==> src/rtl/v_pkg.sv <==
`default_nettype none
// ============================================================================
// Module : v_pkg
// Desc   : Shared types for the list-head update pipeline.
// Rev    : 1.0
// ============================================================================
package v_pkg;

  localparam int ID_W        = 8;
  localparam int KEY_W       = 16;
  localparam int SIZE_W      = 16;
  localparam int COUNT_MAX_W = 16;
  localparam int ADDR_W      = 4;

  typedef logic [ID_W-1:0]   id_t;
  typedef logic [KEY_W-1:0]  key_t;
  typedef logic [SIZE_W-1:0] size_t;
  typedef logic [ADDR_W-1:0] addr_t;

  typedef enum logic [2:0] {
    CMD_NOP = 3'd0,
    CMD_CLR = 3'd1,
    CMD_ADD = 3'd2,
    CMD_DEL = 3'd3,
    CMD_REP = 3'd4
  } cmd_t;

  // count is sized for the widest supported COUNT_W; only the low COUNT_W bits are live
  typedef struct packed {
    logic                   vld;
    key_t                   key;
    size_t                  size;
    logic [COUNT_MAX_W-1:0] count;
  } state_t;

  typedef struct packed {
    id_t   id;
    cmd_t  cmd;
    key_t  key;
    size_t size;
  } upd_t;

endpackage
`default_nettype wire

==> src/rtl/v_pipe_update_alu.sv <==
`default_nettype none
// ============================================================================
// Module : v_pipe_update_alu
// Desc   : Combinational next-state, notify and error decision for one list.
// Rev    : 1.0
// ============================================================================
module v_pipe_update_alu
  import v_pkg::*;
#(
  parameter int COUNT_W    = 8,
  parameter int NOTIFY_ALL = 0
) (
  input  cmd_t   i_cmd,
  input  key_t   i_key,
  input  size_t  i_size,
  input  state_t i_old,
  output state_t o_new,
  output logic   o_wen,
  output logic   o_notify,
  output logic   o_err
);

  localparam logic [COUNT_MAX_W-1:0] CNT_MAX = COUNT_MAX_W'((1 << COUNT_W) - 1);
  localparam logic [COUNT_MAX_W-1:0] CNT_ONE = COUNT_MAX_W'(1);

  logic head_chg;

  always_comb begin
    o_new = i_old;
    o_wen = 1'b0;
    o_err = 1'b0;
    case (i_cmd)
      CMD_CLR: begin
        o_new = '0;
        o_wen = 1'b1;
      end
      CMD_ADD: begin
        o_wen = 1'b1;
        if (i_old.count >= CNT_MAX) begin
          o_err = 1'b1;
        end else begin
          o_new.count = i_old.count + CNT_ONE;
        end
        if (!i_old.vld || (i_key < i_old.key)) begin
          o_new.vld  = 1'b1;
          o_new.key  = i_key;
          o_new.size = i_size;
        end
      end
      CMD_DEL: begin
        if (i_old.count == '0) begin
          o_err = 1'b1;
        end else begin
          o_wen       = 1'b1;
          o_new.count = i_old.count - CNT_ONE;
          // An emptied list has no head; zeroed fields keep the notify payload clean
          if (o_new.count == '0) begin
            o_new.vld  = 1'b0;
            o_new.key  = '0;
            o_new.size = '0;
          end
        end
      end
      CMD_REP: begin
        o_wen      = 1'b1;
        o_new.vld  = 1'b1;
        o_new.key  = i_key;
        o_new.size = i_size;
      end
      default: ;
    endcase
    head_chg = (o_new.vld != i_old.vld) || (o_new.key != i_old.key) ||
               (o_new.size != i_old.size);
    o_notify = o_wen && ((NOTIFY_ALL != 0) || head_chg);
  end

endmodule
`default_nettype wire

==> src/rtl/v_pipe_update_mc.sv <==
`default_nettype none
// ============================================================================
// Module : v_pipe_update_mc
// Desc   : 3-stage read-modify-write pipeline keeping per-list head and count.
// Rev    : 1.0
// ============================================================================
module v_pipe_update_mc
  import v_pkg::*;
#(
  parameter int N_LISTS    = 16,
  parameter int COUNT_W    = 8,
  parameter int NOTIFY_ALL = 0,
  localparam int AW        = (N_LISTS > 1) ? $clog2(N_LISTS) : 1
) (
  input  logic          clk,
  input  logic          rst_n,
  input  logic          i_upd_vld,
  input  id_t           i_upd_prod_id,
  input  cmd_t          i_upd_cmd,
  input  key_t          i_upd_key,
  input  size_t         i_upd_size,
  output logic          o_state_ren,
  output logic [AW-1:0] o_state_raddr,
  input  state_t        i_state_rdata,
  output logic          o_state_wen_r,
  output logic [AW-1:0] o_state_waddr_r,
  output state_t        o_state_wdata_r,
  output logic          o_lv0_vld_r,
  output id_t           o_lv0_prod_id_r,
  output key_t          o_lv0_key_r,
  output size_t         o_lv0_size_r,
  output logic          o_err_r
);

  logic          s1_vld_d, s1_vld_q, s2_vld_d, s2_vld_q, s2_ok_d, s2_ok_q, s1_ok;
  upd_t          s1_d, s1_q, s2_d, s2_q;
  logic          hold_vld_d, hold_vld_q;
  logic [AW-1:0] hold_addr_d, hold_addr_q, s2_addr, waddr_d, waddr_q;
  state_t        hold_data_d, hold_data_q, old_state, alu_state, wdata_d, wdata_q;
  logic          wen_d, wen_q, lv0_vld_d, lv0_vld_q, err_d, err_q;
  id_t           lv0_id_d, lv0_id_q;
  key_t          lv0_key_d, lv0_key_q;
  size_t         lv0_size_d, lv0_size_q;
  logic          alu_wen, alu_notify, alu_err;

  v_pipe_update_alu #(
    .COUNT_W    (COUNT_W),
    .NOTIFY_ALL (NOTIFY_ALL)
  ) u_alu (
    .i_cmd    (s2_q.cmd),
    .i_key    (s2_q.key),
    .i_size   (s2_q.size),
    .i_old    (old_state),
    .o_new    (alu_state),
    .o_wen    (alu_wen),
    .o_notify (alu_notify),
    .o_err    (alu_err)
  );

  always_comb begin
    s1_vld_d      = i_upd_vld;
    s1_d.id       = i_upd_prod_id;
    s1_d.cmd      = i_upd_cmd;
    s1_d.key      = i_upd_key;
    s1_d.size     = i_upd_size;

    s1_ok         = 32'(s1_q.id) < N_LISTS;
    o_state_ren   = s1_vld_q && s1_ok;
    o_state_raddr = s1_q.id[AW-1:0];
    s2_vld_d      = s1_vld_q;
    s2_ok_d       = s1_ok;
    s2_d          = s1_q;

    // The RAM read misses the two writes still ahead of this command:
    // the one leaving S3 now and the one committed on the read edge itself.
    s2_addr = s2_q.id[AW-1:0];
    if (wen_q && (waddr_q == s2_addr)) begin
      old_state = wdata_q;
    end else if (hold_vld_q && (hold_addr_q == s2_addr)) begin
      old_state = hold_data_q;
    end else begin
      old_state = i_state_rdata;
    end

    wen_d       = s2_vld_q && s2_ok_q && alu_wen;
    lv0_vld_d   = s2_vld_q && s2_ok_q && alu_notify;
    err_d       = s2_vld_q && (!s2_ok_q || alu_err);
    waddr_d     = s2_addr;
    wdata_d     = alu_state;
    lv0_id_d    = s2_q.id;
    lv0_key_d   = alu_state.key;
    lv0_size_d  = alu_state.size;

    hold_vld_d  = wen_q;
    hold_addr_d = waddr_q;
    hold_data_d = wdata_q;
  end

  always_ff @(posedge clk or negedge rst_n) begin
    if (!rst_n) begin
      s1_vld_q   <= 1'b0;
      s2_vld_q   <= 1'b0;
      hold_vld_q <= 1'b0;
      wen_q      <= 1'b0;
      lv0_vld_q  <= 1'b0;
      err_q      <= 1'b0;
      waddr_q    <= '0;
      wdata_q    <= '0;
      lv0_id_q   <= '0;
      lv0_key_q  <= '0;
      lv0_size_q <= '0;
    end else begin
      s1_vld_q   <= s1_vld_d;
      s2_vld_q   <= s2_vld_d;
      hold_vld_q <= hold_vld_d;
      wen_q      <= wen_d;
      lv0_vld_q  <= lv0_vld_d;
      err_q      <= err_d;
      waddr_q    <= waddr_d;
      wdata_q    <= wdata_d;
      lv0_id_q   <= lv0_id_d;
      lv0_key_q  <= lv0_key_d;
      lv0_size_q <= lv0_size_d;
    end
  end

  always_ff @(posedge clk) begin
    s1_q        <= s1_d;
    s2_q        <= s2_d;
    s2_ok_q     <= s2_ok_d;
    hold_addr_q <= hold_addr_d;
    hold_data_q <= hold_data_d;
  end

  assign o_state_wen_r   = wen_q;
  assign o_state_waddr_r = waddr_q;
  assign o_state_wdata_r = wdata_q;
  assign o_lv0_vld_r     = lv0_vld_q;
  assign o_lv0_prod_id_r = lv0_id_q;
  assign o_lv0_key_r     = lv0_key_q;
  assign o_lv0_size_r    = lv0_size_q;
  assign o_err_r         = err_q;

endmodule
`default_nettype wire

==> config.mk <==
export PLATFORM = asap7
export DESIGN_NAME = v_pipe_update_mc
export DESIGN_NICKNAME = d
export VERILOG_FILES = /design/src/rtl/v_pkg.sv /design/src/rtl/v_pipe_update_alu.sv /design/src/rtl/v_pipe_update_mc.sv
export SDC_FILE = /design/constraint.sdc
export NUM_CORES = 1
export LEC_CHECK = 0
export ABC_AREA = 1
export BUFFER_PORTS_ARGS = -buffer_cell BUFx2_ASAP7_75t_R
export CORE_AREA = 1.5 1.5 19.9 20.1
export CORNER = BC
export CTS_CLUSTER_DIAMETER = 50
export DETAILED_ROUTE_END_ITERATION = 16
export DIE_AREA = 0 0 21.4 21.6
export PLACE_DENSITY = 0.79
export SYNTH_ARGS = -nofsm -noshare
export SYNTH_HDL_FRONTEND = slang
export SYNTH_SLANG_ARGS = --single-unit
==> constraint.sdc <==
# times in ps, capacitances in fF
create_clock -name clk -period 400 [get_ports clk]
set_input_delay 80 -clock clk [delete_from_list [all_inputs] [get_ports clk]]
set_output_delay 80 -clock clk [all_outputs]
set_load 2 [all_outputs]
======== After elaboration in Yosys (flattened, before gate mapping) ========
Index checks and enable logic that the tools add are counted.
storage, ports and cells
  register bits after elaboration ......... 207
  latch bits .............................. 0
  bits in writable memories ............... 0
  ROM bits ................................ 0
  bits of input ports ..................... 95
  output and inout bits ................... 101
  word-level logic and storage cells ...... 70
  memories ................................ 0
operators by class
  add/sub/neg operators ................... 2
  $mul .................................... 0
  div/mod/pow operators ................... 0
  $lt $le $gt $ge ......................... 3
  eq/ne operators ......................... 9
  shifts and indexed selects .............. 0
  muxes and demuxes ....................... 13
  bitwise logic cells ..................... 0
  reductions and logical operators ........ 17
operators by type and width
  kind                   number
  $mux 49                3
  $pmux 33 s4            1
  $mux 33                2
  $pmux 16 s3            1
  $logic_not 16->1       2
  $ne 16x16->1           2
  $add 16x1->16 const B  1
  $ge 16x8->1 const B    1
  $lt 16x16->1           1
  $mux 16                1
  $sub 16x1->16 const B  1
  $eq 4x4->1             2
  $logic_and 1x1->1      8
  $lt 8x5->1 const B     1
  $eq 3x2->1 const B     2
  $logic_or 1x1->1       4
  $pmux 1 s2             2
  $eq 3x1->1 const B     1
  $eq 3x3->1 const B     1
  $mux 1                 3
  $reduce_or 3->1        1
  $logic_not 1->1        2
  $ne 1x1->1             1

======== Longest topological paths before layout ========
Gate-level depths: netlist (run 1).
  word-level depth ........................ 14
  mapped depth ............................ 28
  gate-level depth less buffers ........... 25

======== By module ========
Synthesis (run 1) repeated with hierarchy kept, for this count alone.
unflattened totals
  cells, all modules ...................... 1402
  area total of the unflattened synthesis .. 166.926 um^2
by module, submodules not included
  module             times used  cells an instance  area each (um^2)  sequential area each (um^2)
  v_pipe_update_mc   1           783                107.557           64.706
  v_pipe_update_alu  1           619                59.370            0.000

======== Least setup slack after synthesis (run 1) ========
No wires, ideal clock.
  path type ............................... flip-flop to flip-flop
  from .................................... register s2_q (netlist bit lv0_id_d[1])
  to ...................................... register lv0_vld_q, in the netlist o_lv0_vld_r
  setup time .............................. 15.0 ps
  arrival ................................. 417.9 ps
  data required time ...................... 385.0 ps
  setup slack ............................. -32.9 ps
  stages on the path, launching flop included .. 27
  buffers on the path ..................... 3
  clock period less this slack ............ 432.9 ps
  cell sequence ........................... DFFHQNx1 AND2x2 OAI21x1 NOR2x2 NAND2x2 BUFx6f BUFx12f NOR2x2 INVx2 AOI21x1 NOR2x1 NAND2x1 NOR2x2 AOI21x1 INVx2 AOI21x1 NAND2x1 OAI21x1 BUFx6f OAI21x1 OAI21x1 XOR2x2 NAND2x1 NOR2x1 NAND2x1 NOR2x1 AOI21x1
between the ends
  longest elaborated chain between the ends .. 14
  elaborated cells on any way between the ends .. 25
  classes of those cells .................. add/sub: 1; order compare: 1; eq/ne: 5; mux: 8; reduce/logical: 10
RTL lines
  what                                        RTL line                 text
  start, declared                             v_pipe_update_mc.sv:36   upd_t s1_d, s1_q, s2_d, s2_q;
  start signal, assigned                      v_pipe_update_mc.sv:129  s2_q <= s2_d;
  $eq 4x4->1                                  v_pipe_update_mc.sv:79   end else if (hold_vld_q && (hold_addr_q == s2_addr)) begin
  $logic_and 1x1->1                           v_pipe_update_mc.sv:79
  $mux 49                                     v_pipe_update_mc.sv:79
  $mux 49 *                                   v_pipe_update_mc.sv:77   if (wen_q && (waddr_q == s2_addr)) begin
  $sub 16x1->16                               v_pipe_update_alu.sv:55  o_new.count = i_old.count - CNT_ONE;
  $logic_not 16->1                            v_pipe_update_alu.sv:57  if (o_new.count == '0) begin
  $mux 33                                     v_pipe_update_alu.sv:57
  $mux 49                                     v_pipe_update_alu.sv:51  if (i_old.count == '0) begin
  $pmux 33 s4                                 v_pipe_update_alu.sv:32  case (i_cmd)
  $ne 16x16->1 or $ne 1x1->1 (tied branches)  v_pipe_update_alu.sv:72  head_chg = (o_new.vld != i_old.vld) || (o_new.key != i_old.key) ||
  $logic_or 1x1->1 (2 in a row)               v_pipe_update_alu.sv:72
  $logic_and 1x1->1 *                         v_pipe_update_alu.sv:74  o_notify = o_wen && ((NOTIFY_ALL != 0) || head_chg);
  $logic_and 1x1->1 *                         v_pipe_update_mc.sv:86   lv0_vld_d = s2_vld_q && s2_ok_q && alu_notify;
  net lv0_vld_d                               v_pipe_update_mc.sv:40   logic wen_d, wen_q, lv0_vld_d, lv0_vld_q, err_d, err_q;
  end signal, assigned                        v_pipe_update_mc.sv:117  lv0_vld_q <= lv0_vld_d;
  end, declared                               v_pipe_update_mc.sv:40
Mark *: on every way through the listed nets, which the timed path passes. The rest lies on a longest branch.

======== Final worst setup path (run 1) ========
  from .................................... register s2_q (netlist bit lv0_id_d[0])
  to ...................................... register lv0_vld_q, in the netlist o_lv0_vld_r
Same word-level chain as after synthesis.

==> out/qor.yml, run 1 <==
timing.fmax_mhz: 2306
slew_violations: 0
netlist-cell-type-count: 40
cap_violations: 0
synthAdderAreaFrac: 0
drt_wl_total_um: 3921
die_x_um: 21.40
drc: 0
fin_crit_sh: 1.084
p_comb_frac: 0.259
cp_max_fo: 6
vdd_drop_max_mv: 2.760
p_leak_nw: 122.3
slowest_delay_ps: 40
std_cell_rows: 68
place_area_um2: 205.0
synth-compound-area-share: 0.2553
wl_per_cell_um: 2.017
grt_max_degree: 37
ant_nets: 0
nFillCells: 1730
cts_buffers: 24
use_m3: 0.2067
use_m2: 0.2346
r2r_cells: 25
timing.final.crit_period_ps: 433.7
worstSkewPairLatency_ps: 72
firstDrtPassIters: 4
num-nets-final: 1885
register_area_um2: 64.72
rsz0062_at_grt: "yes"
r2r_end: "o_lv0_vld_r"
min_path_type: "in2reg"
end_kind: "flop"
finalHoldViolCount: 0
final_cell_area_um2: 214.0
cp-startpoint: "lv0_id_d[0]"
cp_num_buf_inv: 5
gr-usage-m4: 0.02673
r2r-start: "lv0_id_d[0]"
cellPowerDensity_nw_per_um2: 9135
arrival_ps: 489
p_sw_frac: 0.3056
drive_gt1_frac: 0.3208
report.power.total_mw: 1.955
io_pins: 196
drtIter0Drc: 177
mostFrequentLayoutCells: "INVx1, BUFx2, OAI21x1, BUFx3, DFFHQNx1"
cts.sinks: 203
setup_viol: 1
dp_hpwl_um: 3140
clkSlewWorstSetupHoldPaths_ps: 12
vias: 12639
syn2layout_area_growth_pct: 20.66
start_util: 0.5262
grt_pass1_vias: 11947
intPower_mw: 1.358
die_area_um2: 462.2
htreeDepth: 1
ctsHoldBuffers: 0
slowest_stage: "DFFHQNx1"
gp_congestion: 0.5975
start_kind: "flop"
synth_cells: 1431
layout.cells.most_common: "INVx1"
status: "finished with violations"
synth_comb_area_leader: "compound AO/OA/AOI/OAI gates"
critical_path.top_delay_family: "simple AND/OR/NAND/NOR gates"
grt_usage: 0.1006
cts_tree: "done"
r2r_setup_slack_ps: -34
syn-cell-area_um2: 177.4
fin_ws_ps: -33.66
grt_pass1_wl_um: 6097
cp.required_ps: 455
yosysWarnings: 1
worst_pin_slew_ps: 148.2
grt.busiest_layer: "M2"
crit_type: "reg2reg"
failed_checks: "setup timing"
vias_per_cell: 6.502
synth_xor_area_frac: 0.04118
worstSetupEndpoint: "o_lv0_vld_r"
io_buffers: 195
die_height_um: 21.60
slew_headroom: 0.5369
grt-ovfl-total: 0
cp_common_cell: "NAND2x1"
p_seq_frac: 0.408
clock_power_share: 0.333
core_um2: 337.1
diodes: 0
synth-seq-cells: 203
cts_buffer_depth: 3
fin_cells: 1944
seq_area_frac_synth: 0.3648
place_inst: 1882
p_sw_mw: 0.5974
multi_input_area_um2: 90.70
finClkSkew_ps: 6.014
cts_root_buf: "BUFx4"
syn_area_per_cell_um2: 0.1240
path_depth: 25
yosys.area_share.simple: 0.2124
## registers in the layout, indices dropped and copies added (netlist names)
name / cells
s1_vld_q: 1
s1_q: 39
lv0_id_d: 8
s2_vld_q: 1
s2_q: 35
o_err_r: 1
o_lv0_size_r: 16
o_lv0_prod_id_r: 8
s2_ok_q: 1
hold_vld_q: 1
o_lv0_key_r: 16
hold_data_q: 49
o_state_raddr: 4
o_state_wen_r: 1
hold_addr_q: 4
o_state_wdata_r: 17
o_lv0_vld_r: 1
## worst register-to-register path, stage delays in order, from the launching register on
cell	delay (ps)
DFFHQNx1	40
BUFx3	18
XNOR2x1	22
INVx2	11
NOR2x2	10
NAND2x2	21
BUFx6f	25
NOR2x2	11
OAI21x1	13
NAND2x1	13
NOR2x2	19
BUFx3	18
XOR2x2	25
NOR2x1	11
OAI21x1	8
NOR2x1	14
AOI21x1	19
BUFx3	24
AOI21x1	11
NAND3x1	14
NAND2x1	9
NAND2x1	11
NOR2x1	11
NAND2x1	14
NOR3x1	14
AOI21x1	10
## cell usage after synthesis (all sizes together)
master	count	area (um2)
INV	310	13.73
OAI21	172	20.06
DFFHQN	140	40.82
NOR2	132	12.25
NAND2	129	11.58
BUF	99	8.631
AOI21	90	10.50
AO21	73	6.386
DFFASRHQN	63	23.88
NAND3	43	7.159
XOR2	41	6.648
OA21	34	3.470
AND2	32	2.799
OA22	18	2.624
NOR3	13	2.085
AND3	12	1.050
AO32	7	0.8165
AO221	5	0.7290
XNOR2	4	0.6561
AND4	3	0.3062
OR2	3	0.2624
OAI22	2	0.2916
AO22	1	0.1458
AOI22	1	0.1458
OA211	1	0.1166
OR3	1	0.08748
OR4	1	0.1021
TIEHI	1	0.04374
## power by group through the flow
stage          logic (mW)  registers, mW  clock network, mW
3_3_place_gp        0.496          0.814                  0
5_1_grt             0.529          0.800              0.682
6_report            0.506          0.797              0.652
3_5_place_dp        0.501          0.815                  0
2_1_floorplan       0.375          0.811                  0
4_1_cts             0.505          0.797              0.658
## final cells by class
cell class / instances / share of cell area
multi-input combinational: 818 / 0.4238
sequential: 203 / 0.3024
timing repair buffer: 370 / 0.1491
inverter: 310 / 0.06424
clock buffer: 40 / 0.02766
tap: 136 / 0.01853
tie: 63 / 0.01287
clock inverter: 4 / 0.001431
## per-layer routing
layer / up-vias / wire [um]
M1: 5067 / -
M2: 6758 / 1480
M3: 683 / 1900
M4: 131 / 409
M5: 0 / 130
M6: 0 / 0
M7: - / 0
## cells by family (layout without fill, tap and decap cells)
family / count (synthesis) / in the layout
xor+xnor: 45 / 45
buf+inv: 409 / 724
compound gates: 404 / 404
flops: 203 / 203
other cells: 1 / 63
simple gates: 369 / 369
## repair_timing
item                                    CTS  global route
endpoints found under the setup margin    1             2
pin swaps                                 9            14
gates cloned                              1             3
resized for setup                        10            12
setup buffers                             5             9
## worst min-delay path by stage
stage               depth (start not counted)            endpoint           start  slack (ps)
finish                                      1            s1_q[15]  i_upd_size[15]           7
global route                                1            s1_q[15]  i_upd_size[15]         0.5
CTS                                         1             s1_q[8]   i_upd_size[8]           2
detailed placement                          1  o_lv0_prod_id_r[7]     lv0_id_d[7]          28
global placement                            1  o_lv0_prod_id_r[6]     lv0_id_d[6]          28
floorplan                                   1  o_lv0_prod_id_r[4]     lv0_id_d[4]          28
## through the flow
step           utilization  setup WS, ps  setup TNS [ps]  hold WS (ps)
3_3_place_gp        0.6083        -20.62          -20.62         27.52
4_1_cts             0.6301        -27.89          -27.89         1.570
5_1_grt             0.6349        -47.91          -48.91        0.5389
6_report            0.6349        -33.66          -33.66         6.592
3_5_place_dp        0.6083        -24.53          -24.53         28.05
2_1_floorplan            -        -26.93          -26.93         27.51
No activity file was read; power rests on OpenSTA's default activity.
==> inputs of run 2 (changes only) <==
- CORE_AREA: 1.5 1.5 19.9 20.1 -> 1.5 1.5 19.4 19.6
- DIE_AREA: 0 0 21.4 21.6 -> 0 0 20.9 21.1
- REMOVE_ABC_BUFFERS: default -> 1
- SYNTH_HIERARCHICAL: default -> 1
- SYNTH_MINIMUM_KEEP_SIZE: default -> 0
==> out/qor.yml, run 2 <==
syn-cell-area_um2: 166.9
cp_max_fo: 14
largestRegisters: "hold_data_q: 49 flops, s1_q: 39 flops, s2_q: 35 flops"
std_cell_rows: 66
min-delay-start: "i_upd_key[6]"
nFillCells: 1671
crit_type: "reg2reg"
worst_pin_slew_ps: 127.5
num-nets-final: 1845
drt_wl_total_um: 3382
synthFlopType: "DFFHQNx1"
ant_nets: 0
yosys.area_share.simple: 0.2071
synth_top_cell_by_area: "DFFHQNx1"
die_area_um2: 441.0
report.power.total_mw: 1.896
io_buffers: 195
r2r_cells: 22
slew_headroom: 0.6015
start_util: 0.5241
yosysMostFrequentCell: "INVx1"
drive_gt1_frac: 0.3152
grt-ovfl-total: 0
cp-startpoint: "lv0_id_d[1]"
r2r_end: "o_lv0_vld_r"
finClkSkew_ps: 6.489
grt_max_degree: 33
place_area_um2: 194.0
cts_buffer_depth: 3
whs_path_depth: 1
layout.cells.most_common: "INVx1"
clkSlewWorstSetupHoldPaths_ps: 12
yosysWarnings: 33
slew_violations: 0
seq_area_frac_synth: 0.3876
synth_cells: 1402
cts_tree: "done"
io_pins: 196
gp_congestion: 0.5567
diodes: 0
p_leak_nw: 113.9
arrival_ps: 500
rsz0062_at_grt: "yes"
largest_register_ff_count: 49
netlist-cell-type-count: 40
synth-seq-cells: 203
worstSkewPairLatency_ps: 73
vdd_drop_max_mv: 2.932
grt_pass1_vias: 11095
cellPowerDensity_nw_per_um2: 9400
start_kind: "flop"
syn_area_per_cell_um2: 0.1191
mostFrequentLayoutCells: "INVx1, BUFx2, AOI21x1, NAND2x1, DFFHQNx1"
fin_crit_sh: 1.106
cts_root_buf: "BUFx4"
cts.sinks: 203
die_height_um: 21.10
ctsHoldBuffers: 0
setup_viol: 3
min_path_type: "in2reg"
drtIter0Drc: 196
timing.final.crit_period_ps: 442.4
synth_common_cells: "INVx1, AOI21x1, NAND2x1"
status: "finished with violations"
vias_per_cell: 6.155
cp.required_ps: 457
ys_top_cells_by_area: "DFFHQNx1, DFFASRHQNx1, AOI21x1, INVx1, NAND2x1"
dp_hpwl_um: 2713
r2r_setup_slack_ps: -42
drc: 0
synth_top_cell_area_share: 0.2446
die_x_um: 20.90
htreeDepth: 1
timing.fmax_mhz: 2260
grt_pass1_wl_um: 5403
synth_comb_area_leader: "compound AO/OA/AOI/OAI gates"
r2r-start: "lv0_id_d[1]"
wl_per_cell_um: 1.781
synthAdderAreaFrac: 0.0007861
synth_xor_area_frac: 0.04760
core_um2: 318.5
hold_end: "s1_q[22]"
grt_usage: 0.09165
final_cell_area_um2: 201.7
synth-async-reset-ratio: 0.3103
synth-compound-area-share: 0.2103
vias: 11689
cts_buffers: 25
syn2layout_area_growth_pct: 20.81
failed_checks: "setup timing"
finalHoldViolCount: 0
cap_violations: 0
firstDrtPassIters: 4
regMostFlops: "hold_data_q"
fin_ws_ps: -42.39
end_kind: "flop"
[run 2: changes by cell type in the layout (fill, tap and decap cells not counted), sizes merged, moves of 21 or more]
cell / change
AO21: -51
INV: +62
NAND3: -36
AND2: +38
OAI21: -124
OA21: -21
AOI21: +85
NOR2: -24
NAND2: +36
[run 2: logic make-up (layout without fill, tap and decap cells)]
group,count (synthesis),count (layout)
buffers and inverters,468,771
and+or+nand+nor,380,380
AOI/OAI and AO/OA,300,300
DFF,203,203
xor gates and xnor gates,49,49
adders and majority gates,1,1
other,1,63
[run 2: what timing repair did]
item                                    4_1_cts  5_1_grt
gates cloned                                  0        0
setup buffers                                 2        9
resized for setup                             0       10
pin swaps                                     0        3
endpoints found under the setup margin        2        9
[run 2: where the power goes]
| part | internal (mW) | switching (mW) |
|---|---|---|
| Sequential | 0.765 | 0.0242 |
| Clock | 0.365 | 0.281 |
| Combinational | 0.201 | 0.259 |
[run 2: stage by stage]
stage	TNS, ps	cells	hold WS (ps)	util	setup WS (ps)
6_report	-44.76	1899	6.267	0.6331	-42.39
5_1_grt	-86.51	1899	0.4328	0.6331	-54.14
4_1_cts	-45.41	1890	3.185	0.6292	-39.64
3_5_place_dp	-38.76	1844	28.04	0.6091	-36.95
3_3_place_gp	-30.65	1844	27.55	0.6091	-30.65
2_1_floorplan	-10300	1368	27.51	-	-321.0
[run 2: metal layers]
metal	global-route usage	up-vias	wire length [um]
M7	0	-	0
M4	0.02245	154	284
M3	0.1940	592	1684
M6	0	0	0
M1	-	4771	-
M5	0.02545	2	152
M2	0.2027	6170	1261
[run 2: critical path, cell delays in order, from the launching register on]
cell and delay (ps):
DFFHQNx1 47, XNOR2x2 29, NAND3x1 15, NOR2x2 15, BUFx6f 19, AND2x2 22, AOI21x1 12, XOR2x2 30
NOR2x2 10, NAND3x1 15, NOR2x1 14, INVx1 9, NOR2x1 10, OAI21x1 18, BUFx6f 22, OA21x2 21
AOI21x1 9, XOR2x2 27, NOR3x1 9, NAND2x1 16, NOR2x1 16, NAND2x2 9, AND3x1 19
[run 2: final cells by class]
type	instances	area, um2	share of cell area
clock buffers	40	5.861	0.02907
clock inverters	4	0.3062	0.001518
inverters	372	16.43	0.08148
multi-input cells	730	77.84	0.3860
flip-flops and latches	203	64.71	0.3209
well taps	132	3.849	0.01909
tie cells	63	2.756	0.01366
repair buffers	355	29.90	0.1483
[run 2: worst max-delay path by stage]
| stage | endpoint | slack, ps | cells past startpoint |
|---|---|---|---|
| floorplan | o_lv0_vld_r | -321 | 21 |
| global placement | o_lv0_vld_r | -31 | 22 |
| detailed placement | o_lv0_vld_r | -37 | 23 |
| CTS | o_lv0_vld_r | -40 | 23 |
| global route | o_lv0_vld_r | -54 | 26 |
| finish | o_lv0_vld_r | -42 | 22 |
==> inputs of run 3 (changes only) <==
- CORE_AREA: 1.5 1.5 19.4 19.6 -> 1.5 1.5 18.6 20.5
- DIE_AREA: 0 0 20.9 21.1 -> 0 0 20.1 22
- PLACE_DENSITY: 0.79 -> 0.78
==> out/qor.yml, run 3 (synthesis gave the netlist of run 2 again) <==
status: "finished with violations"
failed_checks: "setup timing"
ctsHoldBuffers: 0
drive_gt1_frac: 0.3108
slew_headroom: 0.2824
nFillCells: 1689
timing.fmax_mhz: 2261
fin_crit_sh: 1.106
vias_per_cell: 6.069
final_cell_area_um2: 200.6
r2r-start: "lv0_id_d[1]"
mostFrequentLayoutCells: "INVx1, BUFx2, AOI21x1, NAND2x1, DFFHQNx1"
cts_root_buf: "BUFx4"
grt_pass1_vias: 11361
cp.required_ps: 458
ant_nets: 0
io_pins: 196
tns_ps: -43.90
grt_usage: 0.09393
m2Wirelength_um: 1182
cts_buffer_depth: 3
start_kind: "flop"
core_um2: 317.9
rsz0062_at_grt: "yes"
r2r_setup_slack_ps: -42
num-nets-final: 1835
syn2layout_area_growth_pct: 20.18
finClkSkew_ps: 5.593
p_leak_nw: 112.4
r2r_cells: 23
p_sw_frac: 0.2934
end_kind: "flop"
fin_ws_ps: -42.23
cts_buffers: 24
cellPowerDensity_nw_per_um2: 9475
htreeDepth: 1
finalHoldViolCount: 0
die_height_um: 22
hold_end: "s1_q[24]"
intPower_mw: 1.343
whs_path_depth: 1
arrival_ps: 500
firstDrtPassIters: 3
cp_max_fo: 16
largest_register_ff_count: 49
vdd_drop_max_mv: 2.545
wl_m4_um: 282
worstSkewPairLatency_ps: 73
timing.final.crit_period_ps: 442.2
crit_type: "reg2reg"
cap_violations: 0
drtIter0Drc: 157
diodes: 0
io_buffers: 195
largestRegisters: "hold_data_q: 49 flops, s1_q: 39 flops, s2_q: 35 flops"
slew_violations: 0
cts_tree: "done"
layout.cells.most_common: "INVx1"
r2r_end: "o_lv0_vld_r"
p_sw_mw: 0.5576
std_cell_rows: 69
die_x_um: 20.10
setup_viol: 2
grt_pass1_wl_um: 5487
vias: 11500
min_path_type: "in2reg"
cts.sinks: 203
grt-ovfl-total: 0
place_area_um2: 193.7
hold_slack_ps: 6.143
regMostFlops: "hold_data_q"
min-delay-start: "i_upd_key[8]"
m3_length_um: 1791
cp-startpoint: "lv0_id_d[1]"
worst_pin_slew_ps: 229.6
drt_wl_total_um: 3423
p_seq_frac: 0.415
clock_power_share: 0.347
p_comb_frac: 0.238
start_util: 0.5251
dp_hpwl_um: 2731
die_area_um2: 442.2
wl_per_cell_um: 1.806
grt_max_degree: 64
dp_slack_ps: -35.87
drc: 0
clkSlewWorstSetupHoldPaths_ps: 13
gp_congestion: 0.5581
-- run 3: power groups by stage --
stage	clock network [mW]	logic (mW)	registers, mW
CTS	0.665	0.455	0.790
floorplan	0	0.306	0.804
detailed placement	0	0.450	0.807
global placement	0	0.446	0.806
finish	0.659	0.452	0.789
global route	0.693	0.475	0.792
-- run 3: worst max path at each step --
| stage | endpoint |
|---|---|
| after CTS | o_lv0_vld_r |
| after detailed placement | o_lv0_vld_r |
| after floorplan | o_lv0_vld_r |
| after global placement | o_lv0_vld_r |
| after global routing | o_lv0_vld_r |
| final | o_lv0_vld_r |
-- run 3: worst max-delay path, cell delays in order (launching register included) --
cell,delay [ps]
DFFHQNx1,46
AND2x2,20
OAI21x1,12
NOR2x2,12
AND2x2,21
BUFx4f,21
NAND2x1,14
AOI21x1,14
XOR2x2,29
NOR2x2,9
NAND3x1,16
NOR2x1,16
INVx1,10
NOR2x1,10
OAI21x1,17
BUFx6f,20
OA21x2,23
AOI21x1,9
XOR2x2,27
NOR3x1,11
NAND2x1,13
NOR2x1,15
NAND2x2,8
AND3x1,18
-- run 3: what timing repair did --
action,4_1_cts,5_1_grt
setup buffers,5,1
pin swaps,0,1
endpoints found under the hold margin,0,0
gates resized for setup,2,1
endpoints found under the setup margin,2,6
-- run 3: area by class of cell --
class,instances,area [um2],area share
multi-input cells,730,77.81,0.3879
tie cells,63,2.756,0.01374
inverters,372,16.43,0.08191
well taps,138,4.024,0.02006
repair buffers,346,28.62,0.1427
flip-flops and latches,203,64.71,0.3226
clock buffers,43,6.255,0.03118
-- run 3: layer usage --
| metal | track usage | up-vias | share of wire |
|---|---|---|---|
| M4 | 0.02250 | 158 | 0.082 |
| M3 | 0.2132 | 539 | 0.52 |
| M7 | 0 | - | 0 |
| M1 | - | 4753 | - |
| M5 | 0.02843 | 0 | 0.048 |
| M6 | 0 | 0 | 0 |
| M2 | 0.1891 | 6050 | 0.35 |
-- run 3: through the flow --
| stage | util | instances | power, mW |
|---|---|---|---|
| after detailed placement | 0.6092 | 1846 | 1.257 |
| after global routing | 0.6310 | 1895 | 1.959 |
| final | 0.6310 | 1895 | 1.901 |
| after CTS | 0.6307 | 1894 | 1.910 |
| after floorplan | - | 1368 | 1.110 |
| after global placement | 0.6092 | 1846 | 1.252 |
